===== src/rtl/data_mem_ctrl.sv =====
// Load/store sequencer between the CPU datapath and a small data memory.
// Accepts one request per valid/ready handshake, drives the memory control
// lines for LOAD, STORE, read-modify-write ADD and multi-word FILL, and
// returns a single-cycle response pulse when each request completes.
module data_mem_ctrl #(
  parameter int AW = 4,
  parameter int DW = 8
) (
  input  logic          clk,
  input  logic          rst_n,
  input  logic          req_valid,
  output logic          req_ready,
  input  logic [1:0]    req_op,
  input  logic [AW-1:0] req_addr,
  input  logic [DW-1:0] req_data,
  input  logic [AW-1:0] req_len,
  output logic          rsp_valid,
  output logic [DW-1:0] rsp_data,
  output logic          rsp_carry,
  output logic          mem_en,
  output logic          mem_wen,
  output logic [AW-1:0] mem_addr,
  output logic [DW-1:0] mem_wdata,
  input  logic [DW-1:0] mem_rdata
);

  localparam logic [2:0] S_IDLE   = 3'd0;
  localparam logic [2:0] S_RD     = 3'd1;
  localparam logic [2:0] S_WR     = 3'd2;
  localparam logic [2:0] S_RMW_WR = 3'd3;
  localparam logic [2:0] S_FILL   = 3'd4;

  localparam logic [1:0] OP_LOAD  = 2'b00;
  localparam logic [1:0] OP_STORE = 2'b01;
  localparam logic [1:0] OP_ADD   = 2'b10;
  localparam logic [1:0] OP_FILL  = 2'b11;

  logic [2:0]    state;
  logic [1:0]    op_q;
  logic [AW-1:0] addr_q;
  logic [AW-1:0] cnt_q;
  logic [DW-1:0] data_q;
  logic [DW-1:0] temp_q;
  logic [DW:0]   sum;

  // Old value plus addend, one extra bit to expose the carry out.
  assign sum = {1'b0, temp_q} + {1'b0, data_q};

  // Handshake and memory controls are pure decodes of the current state.
  assign req_ready = (state == S_IDLE);
  assign mem_en    = (state == S_RD) || (state == S_WR) ||
                     (state == S_RMW_WR) || (state == S_FILL);
  assign mem_wen   = (state == S_WR) || (state == S_RMW_WR) || (state == S_FILL);
  assign mem_addr  = addr_q;
  assign mem_wdata = (state == S_RMW_WR) ? sum[DW-1:0] : data_q;

  // Sequencer: request latch, per-op state walk and response generation.
  always_ff @(posedge clk or negedge rst_n) begin
    if (!rst_n) begin
      // NOTE: every register here is a handful of flops, not a memory array,
      // so all of them get a reset value; the controlled memory itself keeps
      // its contents across reset.
      state     <= S_IDLE;
      op_q      <= OP_LOAD;
      addr_q    <= '0;
      cnt_q     <= '0;
      data_q    <= '0;
      temp_q    <= '0;
      rsp_valid <= 1'b0;
      rsp_data  <= '0;
      rsp_carry <= 1'b0;
    end else begin
      // NOTE: non-blocking assignments throughout so every register samples
      // the pre-edge values, independent of statement order.
      rsp_valid <= 1'b0;
      case (state)
        S_IDLE: begin
          if (req_valid) begin
            op_q   <= req_op;
            addr_q <= req_addr;
            data_q <= req_data;
            cnt_q  <= req_len;
            case (req_op)
              OP_LOAD:  state <= S_RD;
              OP_STORE: state <= S_WR;
              OP_ADD:   state <= S_RD;
              default:  state <= S_FILL;
            endcase
          end
        end
        S_RD: begin
          if (op_q == OP_ADD) begin
            temp_q <= mem_rdata;
            state  <= S_RMW_WR;
          end else begin
            rsp_data  <= mem_rdata;
            rsp_carry <= 1'b0;
            rsp_valid <= 1'b1;
            state     <= S_IDLE;
          end
        end
        S_WR: begin
          rsp_data  <= data_q;
          rsp_carry <= 1'b0;
          rsp_valid <= 1'b1;
          state     <= S_IDLE;
        end
        S_RMW_WR: begin
          rsp_data  <= temp_q;
          rsp_carry <= sum[DW];
          rsp_valid <= 1'b1;
          state     <= S_IDLE;
        end
        S_FILL: begin
          // Address wraps naturally at 2^AW; count 0 marks the last write.
          addr_q <= addr_q + AW'(1);
          cnt_q  <= cnt_q - AW'(1);
          if (cnt_q == '0) begin
            rsp_data  <= data_q;
            rsp_carry <= 1'b0;
            rsp_valid <= 1'b1;
            state     <= S_IDLE;
          end
        end
        default: state <= S_IDLE;
      endcase
    end
  end

endmodule


===== config.mk =====
export PLATFORM = ihp-sg13g2
export DESIGN_NAME = data_mem_ctrl
export DESIGN_NICKNAME = d
export VERILOG_FILES = /design/src/rtl/data_mem_ctrl.sv
export SDC_FILE = /design/constraint.sdc
export NUM_CORES = 1
export LEC_CHECK = 0
export ABC_AREA = 1
export BUFFER_PORTS_ARGS = -buffer_cell sg13g2_buf_2
export CELL_PAD_IN_SITES_DETAIL_PLACEMENT = 1
export CELL_PAD_IN_SITES_GLOBAL_PLACEMENT = 2
export CORE_MARGIN = 20
export CORE_UTILIZATION = 31
export CTS_CLUSTER_DIAMETER = 60
export DETAILED_ROUTE_END_ITERATION = 8
export PLACE_DENSITY = 0.77
export SLEW_MARGIN = 20
export SYNTH_ARGS = -nofsm -noshare
export SYNTH_HDL_FRONTEND = slang
export SYNTH_SLANG_ARGS = --single-unit

===== constraint.sdc =====
create_clock -name clk -period 1.15 [get_ports clk]
set_input_delay 0.23 -clock clk [delete_from_list [all_inputs] [get_ports clk]]
set_output_delay 0.23 -clock clk [all_outputs]
set_load 0.02 [all_outputs]

==> impl_metrics.toml, run 1 <==
[layout]
drive_gt1_frac = 0.356
nFillCells = 843
area_growth_pct = 46.2
num_antenna_cells = 0
final_area_mm2 = 0.00559
finalNetCount = 426
final_cells = 402

[setup_path]
crit_chain = "inv_4 -> nand2_2 -> a21oi_2 -> nand2_2 -> nand3_1 -> nand2_2 -> nand2_2 -> nand2_2 -> nand2_2 -> nand2_2 -> nand2_2 -> nand2_2 -> nand2_2 -> nand3_1 -> nand2_2 -> buf_8"
reg2reg_slack_ps = -360
crit_fanout = 3
endpoint_kind = "primary output"
crit_required_ps = 920
timing.rr.start = "temp_q[0]"
cp-startpoint = "temp_q[1]"
crit_slowest_cell = "dfrbpq_2"
crit_family = "simple AND/OR/NAND/NOR gates"
reg2reg_depth = 20
path_class = "register to primary output"
critPathLaunchType = "register"
rr_endpoint = "rsp_carry"
arrival_ps = 1360
crit_path_frequent_cell = "nand2_2"
path_buf_inv = 2
critical_path.max_stage_delay_ps = 210

[global_route]
grt_usage = 0.0605
antenna_found_initial = 0
grt_pass1_vias = 2430
grt_remaining_overflow = 0
grt_max_degree = 9
grt_pass1_wl_um = 15200

[timing]
setup_viol = 11
rsz0062_at_grt = "yes"
hold_viol_final = 0
fin_crit_sh = 1.38
clock_skew_ps = 9.75
slew_viol_final = 0
tightest_slew_ps = 235
setup_ws_ps = -435
drv_fanout = 0
maxSlewHeadroom = 0.906
period_minus_slack_ps = 1590
fmax_mhz = 631

[synth]
yosysWarnings = 1
ys.flop_type = "dfrbpq_1"
ys_ff_latch = 39
synth_cell_types = 26
syn_nets = 274
yosysSeqAreaShare = 0.500
ys_top_cells_by_area = "dfrbpq_1 50%, mux2_1 6.6%, nand2_1 6.1%"
synth_top_area_share = 0.500
syn-instance-count = 245
synth.avg_cell_area_um2 = 15.6
yosys.area.top_type = "dfrbpq_1"
netlist_area_mm2 = 0.00382

[power]
max-vdd-ir-drop_mv = 12.4
p_leak_nw = 384
cellPowerDensity_mw_per_mm2 = 1390

[clocking]
clk_pin_slew_ps = 50
numCtsBuffers = 9
clk_latency_ps = 230
cts_buffer_depth = 2
cts-root-buf = "buf_4"
cts_tree = "built"
clkSinkCount = 39
h-tree-depth = 3

[place]
gp_congestion = 0.498
placed_area_mm2 = 0.00484
place_inst = 353
dp_hpwl_um = 7260
place.port_buffers = 53

[flow_run]
cap_viol_max_count = 0

[drt]
vias = 2119
ant_nets = 0
vias_per_cell = 5.27
dr.pass1.iters = 4
metal2Wirelength_um = 5450
top_layer = "Metal4"
wl_per_cell_um = 24.1
routed_wl_um = 9690
drc = 0
dr_wl_metal4_um = 68
drtIter0Drc = 68
dr_wl_metal3_um = 4170

[floorplan]
num_tap_cells = 0
dieArea_mm2 = 0.0228
io_pins = 54
design.core.area_mm2 = 0.0117
fp.dieW_um = 151
die_y_um = 151
start_util = 0.326
row_count = 28

[outcome]
violations = "negative setup slack"
status = "finished, violations left"

[min_path]
hold_end = "mem_addr[0]"
hold_class = "input pin to register"
worstHoldStart = "req_addr[0]"
min_delay_path_depth = 3
[tightest hold or removal path, delay by kind of cell]
family                 cells  cell delay (ps)
AOI/OAI and AO/OA          1               50
buffers and inverters      1               60
and+or+nand+nor            1               30
[state kept, by name (all words and copies together) (netlist names)]
signal	cells
rsp_carry	1
op_q	2
temp_q	8
rsp_data	8
rsp_valid	1
state	3
cnt_q	4
data_q	8
mem_addr	4
[timing repair]
item                                    in CTS  in global routing
pin swaps                                    9                 18
endpoints found under the setup margin      12                 31
gates resized for setup                     39                 25
hold buffers                                 0                  0
setup buffers                               76                 18
[metal layers]
layer   GRT usage  vias to the layer above
Metal4          0                        0
Metal5          0                        -
Metal3     0.0936                        8
Metal1          -                     1150
Metal2      0.156                      961
[cell type report]
class / instances / area [um^2] / area share
clock buffer: 15 / 174 / 0.0312
clock inverter: 1 / 5.44 / 0.000974
inverter: 36 / 232 / 0.0415
multi-input combinational: 164 / 1750 / 0.313
sequential: 39 / 1930 / 0.344
timing repair buffer: 147 / 1510 / 0.269
[per-stage QoR]
step           power, mW  TNS (ps)  worst slack [ps]  hold WS (ps)   util
4_1_cts             7.74     -2550              -427           157  0.467
6_report            7.77     -2240              -435           167  0.476
3_3_place_gp        6.24      -306              -143           288  0.412
2_1_floorplan       5.01     -46.4             -46.4           277      -
3_5_place_dp        6.33      -580              -219           296  0.412
5_1_grt             8.34     -3610              -568           152  0.476
[power by group]
| part | internal (mW) | switching [mW] | total, mW |
|---|---|---|---|
| Combinational | 2.02 | 2.04 | 4.07 |
| Sequential | 2.74 | 0.276 | 3.01 |
| Clock | 0.348 | 0.341 | 0.689 |
[synth_stat cells (2+ instances only)]
cell type and count:
nor2b_1 2, mux2_1 14, xnor2_1 6, nand2b_1 2, o21ai_1 24, nor2_1 25, nand2_2 7, xor2_1 4
a22oi_1 12, inv_1 35, nand2_1 32, a21o_1 2, dfrbpq_1 39, nand3_1 8, a21oi_1 20, buf_2 3
[cell families (layout without fill, tap and decap cells)]
group | count (synthesis) | count (layout) | share of synthesized area
AND/OR/NAND/NOR | 80 | 80 | 0.172
AO/OA/AOI/OAI | 60 | 60 | 0.153
buffers and inverters | 42 | 199 | 0.0716
flip-flops | 39 | 39 | 0.500
multiplexers | 14 | 14 | 0.0664
XOR/XNOR | 10 | 10 | 0.0380
[cells in the final DEF, fill, tap and decap left out, drive strengths merged]
cell    instances
a22oi          12
mux2           14
dfrbpq         39
xnor2           6
xor2            4
a21oi          21
nor2           26
a21o            2
nand3           8
nand2          39
a221oi          1
nor4            1
buf           162
nor3            2
inv            37
nand2b          2
nor2b           2
o21ai          24
[how the worst max path moves through the flow]
stage                   end  slack, ps  cells past startpoint
2_1_floorplan  mem_wdata[7]        -50                     15
3_3_place_gp   mem_wdata[7]       -140                     16
3_5_place_dp   mem_wdata[7]       -220                     15
4_1_cts        mem_wdata[7]       -430                     16
5_1_grt        mem_wdata[7]       -570                     16
6_report       mem_wdata[7]       -440                     16
Note: power is estimated with default switching activity, not from simulation.
==> run 2, diff against run 1 <==
Settings changed: ABC_AREA 1 to 0, CELL_PAD_IN_SITES_DETAIL_PLACEMENT 1 to 0, CELL_PAD_IN_SITES_GLOBAL_PLACEMENT 2 to 1, CORE_UTILIZATION 31 to 40, PLACE_DENSITY 0.77 to 0.78.
==> run 2 against run 1 <==
Net effect:
- the flow still finishes with violations (negative setup slack)
- area after synthesis is 14% higher
- global-route usage is 0.41 points higher
- non-clock buffer count is 10 lower
- hold slack better by 3.2 ps
- clock skew is 4.6 ps lower
- critical path type unchanged
- critical path depth is 6 lower
==> impl_metrics.toml, run 2 <==
[power]
max-vdd-ir-drop_mv = 8.27
p_leak_nw = 313
cellPowerDensity_mw_per_mm2 = 1320

[timing]
drv_fanout = 0
hold_viol_final = 0
setup_ws_ps = -619
maxSlewHeadroom = 0.915
period_minus_slack_ps = 1770
clock_skew_ps = 5.18
fmax_mhz = 565
rsz0062_at_grt = "yes"
slew_viol_final = 0
fin_crit_sh = 1.54
setup_viol = 9
tightest_slew_ps = 214

[layout]
drive_gt1_frac = 0.219
nFillCells = 604
finalNetCount = 439
num_antenna_cells = 0
final_cells = 415
register_area_mm2 = 0.00191
final_common_cell = "buf_1"
multi_input_area_mm2 = 0.00236
reg.largest.list = "data_q (8), rsp_data (8), temp_q (8)"
area_growth_pct = 29.7
layout_common_cells = "77 x buf_1, 62 x buf_2, 37 x dfrbpq_1"

[place]
gp_congestion = 0.510
place_worst_setup_slack_ps = -405
place.port_buffers = 53
place_inst = 394
dp_hpwl_um = 7800

[synth]
synthMostInstantiatedCell = "dfrbpq_1"
yosys.area.top_type = "dfrbpq_1"
syn-instance-count = 275
yosysWarnings = 1
synth_cell_types = 26
netlist_top_cells_count = "39 x dfrbpq_1, 36 x nor2_1, 26 x mux2_1"
synth.avg_cell_area_um2 = 15.8
netlist_area_mm2 = 0.00435
ys.flop_type = "dfrbpq_1"
yosysSeqAreaShare = 0.439
synth_top_area_share = 0.439
syn_nets = 304
ys_top_cells_by_area = "dfrbpq_1 44%, mux2_1 11%, nor2_1 6.0%"
ys_ff_latch = 39

[drt]
routed_wl_um = 9730
vias = 2315
dr.pass1.iters = 4
ant_nets = 0
dr_wl_metal3_um = 3960
drc = 0
drtIter0Drc = 139
metal2Wirelength_um = 5490
wl_per_cell_um = 23.5
vias_per_cell = 5.58
dr_wl_metal4_um = 291

[floorplan]
die_y_um = 144
design.core.area_mm2 = 0.0102
io_pins = 54
start_util = 0.425
num_tap_cells = 0
row_count = 26
fp.dieW_um = 144
dieArea_mm2 = 0.0208

[min_path]
hold_class = "input pin to register"

[clocking]
ctsHoldBuffers = 0
cts_buffer_depth = 2
clk_latency_ps = 230
h-tree-depth = 3
clkSinkCount = 39
cts_tree = "built"
numCtsBuffers = 9
clk_pin_slew_ps = 40
cts-root-buf = "buf_4"

[setup_path]
arrival_ps = 1540
critical_path.max_stage_delay_ps = 190
path_buf_inv = 2
crit_fanout = 4
critPathLaunchType = "register"
crit_slowest_cell = "dfrbpq_2"
endpoint_kind = "primary output"
crit_family = "compound AO/OA/AOI/OAI gates"
path_class = "register to primary output"
crit_chain = "and2_2 -> a21o_1 -> a221oi_1 -> nor2_1 -> a221oi_1 -> buf_2 -> and2_1 -> o21ai_1 -> o21ai_1 -> buf_2"
crit_required_ps = 920

[global_route]
grt_pass1_vias = 2395
grt_usage = 0.0647
antenna_found_initial = 0
grt_remaining_overflow = 0
grt_max_degree = 9
grt_pass1_wl_um = 15400

[flow_run]
cap_viol_max_count = 0

[outcome]
violations = "negative setup slack"
status = "finished, violations left"
-- run 2: layer usage --
metal,GRT usage,vias up,share of wire
Metal1,-,1285,-
Metal2,0.172,971,0.56
Metal3,0.0953,59,0.41
Metal4,0.00110,0,0.030
Metal5,0,-,0
-- run 2: area by class of cell --
cell class,count,share of cell area
Clock inverter,1,0.000964
Timing Repair Buffer,137,0.206
Inverter,6,0.00578
Sequential cell,39,0.339
Clock buffer,15,0.0308
Multi-Input combinational cell,217,0.417
-- run 2: path summary, 6_finish.rpt --
kind	start	slack [ps]	end	cells past startpoint
worst max-delay path	data_q[0]	-620	mem_wdata[7]	10
worst min-delay path	req_op[0]	170	state[0]	2
worst max register to register	data_q[0]	-130	rsp_carry	10
worst min register to register	rsp_data[4]	320	rsp_data[4]	1
max in group asynchronous	rst_n	620	rsp_data[4]	2
min in group asynchronous	rst_n	250	rsp_data[7]	1
-- run 2: what timing repair did --
item	in CTS	in global routing
pin swaps	17	8
gates resized for setup	8	6
hold endpoints to repair	0	0
setup buffers	5	2
setup endpoints to repair	10	17
-- run 2: metrics by stage --
step	TNS [ps]	hold WS (ps)	total power, mW	instance area, um^2	util
after floorplan	-1070	298	5.31	4380	-
after global placement	-1190	308	6.61	5380	0.526
after detailed placement	-1440	310	6.69	5380	0.526
after CTS	-3220	165	7.46	5610	0.548
after global routing	-4060	168	7.95	5650	0.552
final	-3020	170	7.45	5650	0.552
-- run 2: power breakdown --
part / internal [mW] / switching, mW / total [mW]
sequential: 2.75 / 0.325 / 3.07
combinational: 1.86 / 1.82 / 3.68
clock: 0.348 / 0.348 / 0.697
total: 4.96 / 2.49 / 7.45
-- run 2: cell families after synthesis --
logic type      after synthesis  synth area share
flops                        39             0.439
simple gates                111             0.215
compound gates               67             0.164
buf+inv                      19            0.0304
mux                          26             0.108
xor+xnor                     13            0.0433
==> run 3, diff against run 2 <==
Settings changed: MAX_ROUTING_LAYER set to Metal4, PLACE_DENSITY 0.78 to not set, PLACE_DENSITY_LB_ADDON set to 0.1.
==> run 3 against run 2 <==
Net effect:
- the flow still finishes with violations (negative setup slack)
- clock power shrank 0.9%
- clock-buffer cell count is the same
- critical path depth is the same
- final cell count grew 1.9%
- fmax shrank 0.59%
- sequential share of layout area shrank 1.5 points
- highest routed layer unchanged
==> impl_metrics.toml, run 3 (synthesized netlist as in run 2, its figures left out) <==
[min_path]
worstHoldStart = "req_op[0]"
hold_end = "state[0]"
hold_class = "input pin to register"
min_delay_path_depth = 2

[timing]
slew_viol_final = 0
fin_crit_sh = 1.55
hold_viol_final = 0
setup_viol = 10
maxSlewHeadroom = 0.900
tightest_slew_ps = 252
setup_ws_ps = -630
drv_fanout = 0
rsz0062_at_grt = "yes"
clock_skew_ps = 9.95
period_minus_slack_ps = 1780
fmax_mhz = 562

[setup_path]
rr_endpoint = "rsp_carry"
endpoint_kind = "primary output"
cp-startpoint = "temp_q[0]"
timing.rr.start = "temp_q[0]"
cp_num_cells = 10
critical_path.max_stage_delay_ps = 200
arrival_ps = 1550
crit_fanout = 4
critPathLaunchType = "register"
crit_family = "compound AO/OA/AOI/OAI gates"
crit_chain = "and2_2 -> a21o_1 -> a221oi_1 -> nor2_1 -> a221oi_1 -> buf_2 -> and2_1 -> o21ai_1 -> o21ai_1 -> buf_2"
reg2reg_slack_ps = -170
crit_slowest_cell = "dfrbpq_2"
reg2reg_depth = 10
path_class = "register to primary output"
path_buf_inv = 2
crit_required_ps = 920

[layout]
nFillCells = 584
num_antenna_cells = 0
reg.largest.list = "data_q (8), rsp_data (8), temp_q (8)"
finalNetCount = 447
area_growth_pct = 35.9
drive_gt1_frac = 0.253
final_cells = 423
final_common_cell = "buf_1"
layout_common_cells = "76 x buf_1, 61 x buf_2, 34 x dfrbpq_1"

[drt]
dr_wl_metal4_um = 245
routed_wl_um = 10200
dr.pass1.iters = 4
vias = 2414
ant_nets = 0
dr_wl_metal3_um = 4430
top_layer = "Metal4"
drc = 0
vias_per_cell = 5.71
wl_per_cell_um = 24.2
metal2Wirelength_um = 5560
drtIter0Drc = 111

[clocking]
h-tree-depth = 3
clk_latency_ps = 240
cts-root-buf = "buf_4"
cts_buffer_depth = 2
cts_tree = "built"
clk_pin_slew_ps = 50
numCtsBuffers = 9
clkSinkCount = 39

[global_route]
antenna_found_initial = 0
grt_max_degree = 9
grt_pass1_vias = 2583
grt_pass1_wl_um = 16200
grt_remaining_overflow = 0
grt_usage = 0.0951

[floorplan]
die_y_um = 144
fp.dieW_um = 144
io_pins = 54
dieArea_mm2 = 0.0208
num_tap_cells = 0
start_util = 0.425
design.core.area_mm2 = 0.0102
row_count = 26

[flow_run]
cap_viol_max_count = 0

[place]
place_inst = 395
place_worst_setup_slack_ps = -381
gp_congestion = 0.630
place.port_buffers = 53
dp_hpwl_um = 7750

[outcome]
violations = "negative setup slack"
status = "finished, violations left"

[power]
cellPowerDensity_mw_per_mm2 = 1320
finalPower_mw = 7.83
p_leak_nw = 304
max-vdd-ir-drop_mv = 7.43
[run 3: cell type report]
| type | instances | area [um^2] | area share |
|---|---|---|---|
| sequential | 39 | 1920 | 0.324 |
| timing repair buffer | 145 | 1420 | 0.239 |
| clock inverter | 1 | 5.44 | 0.000920 |
| clock buffer | 15 | 174 | 0.0294 |
| multi-input combinational | 217 | 2370 | 0.400 |
| inverter | 6 | 32.7 | 0.00552 |
[run 3: worst max path at each step]
stage,end,slack (ps)
finish,mem_wdata[7],-630
global route,mem_wdata[7],-760
CTS,mem_wdata[7],-620
detailed placement,mem_wdata[7],-380
global placement,mem_wdata[7],-330
floorplan,mem_wdata[7],-360
[run 3: what timing repair did]
| action | CTS | global route |
|---|---|---|
| hold buffers | 0 | 0 |
| resized for setup | 24 | 23 |
| setup endpoints to repair | 11 | 23 |
| setup buffers | 11 | 7 |
| cloned | 0 | 0 |
| pin swaps | 18 | 15 |
[run 3: report_power, final]
| part | switching (mW) | internal, mW | total, mW |
|---|---|---|---|
| combinational | 1.90 | 2.14 | 4.05 |
| sequential | 0.337 | 2.76 | 3.09 |
| clock | 0.343 | 0.348 | 0.691 |
| total | 2.58 | 5.25 | 7.83 |
[run 3: layer usage]
metal   GRT usage  vias to the layer above
Metal1          -                     1298
Metal2      0.175                     1077
Metal3      0.107                       39
Metal4          0                        0
Metal5          -                        -
[run 3: worst reg2reg max path: stages, from the launching register on]
cell      delay [ps]
dfrbpq_2         200
and2_2            90
a21o_1           120
a221oi_1         200
nor2_1            70
a221oi_1         140
buf_2            130
a21oi_2           70
buf_1             70
nand3_1           40
nand3_1           60
[run 3: stage by stage]
stage | cell area, um^2 | TNS, ps | hold slack, ps | utilization
2_1_floorplan | 4380 | -1070 | 298 | -
3_3_place_gp | 5380 | -1220 | 309 | 0.526
3_5_place_dp | 5380 | -1500 | 310 | 0.526
4_1_cts | 5780 | -3320 | 152 | 0.565
5_1_grt | 5920 | -4420 | 157 | 0.578
6_report | 5920 | -3340 | 165 | 0.578
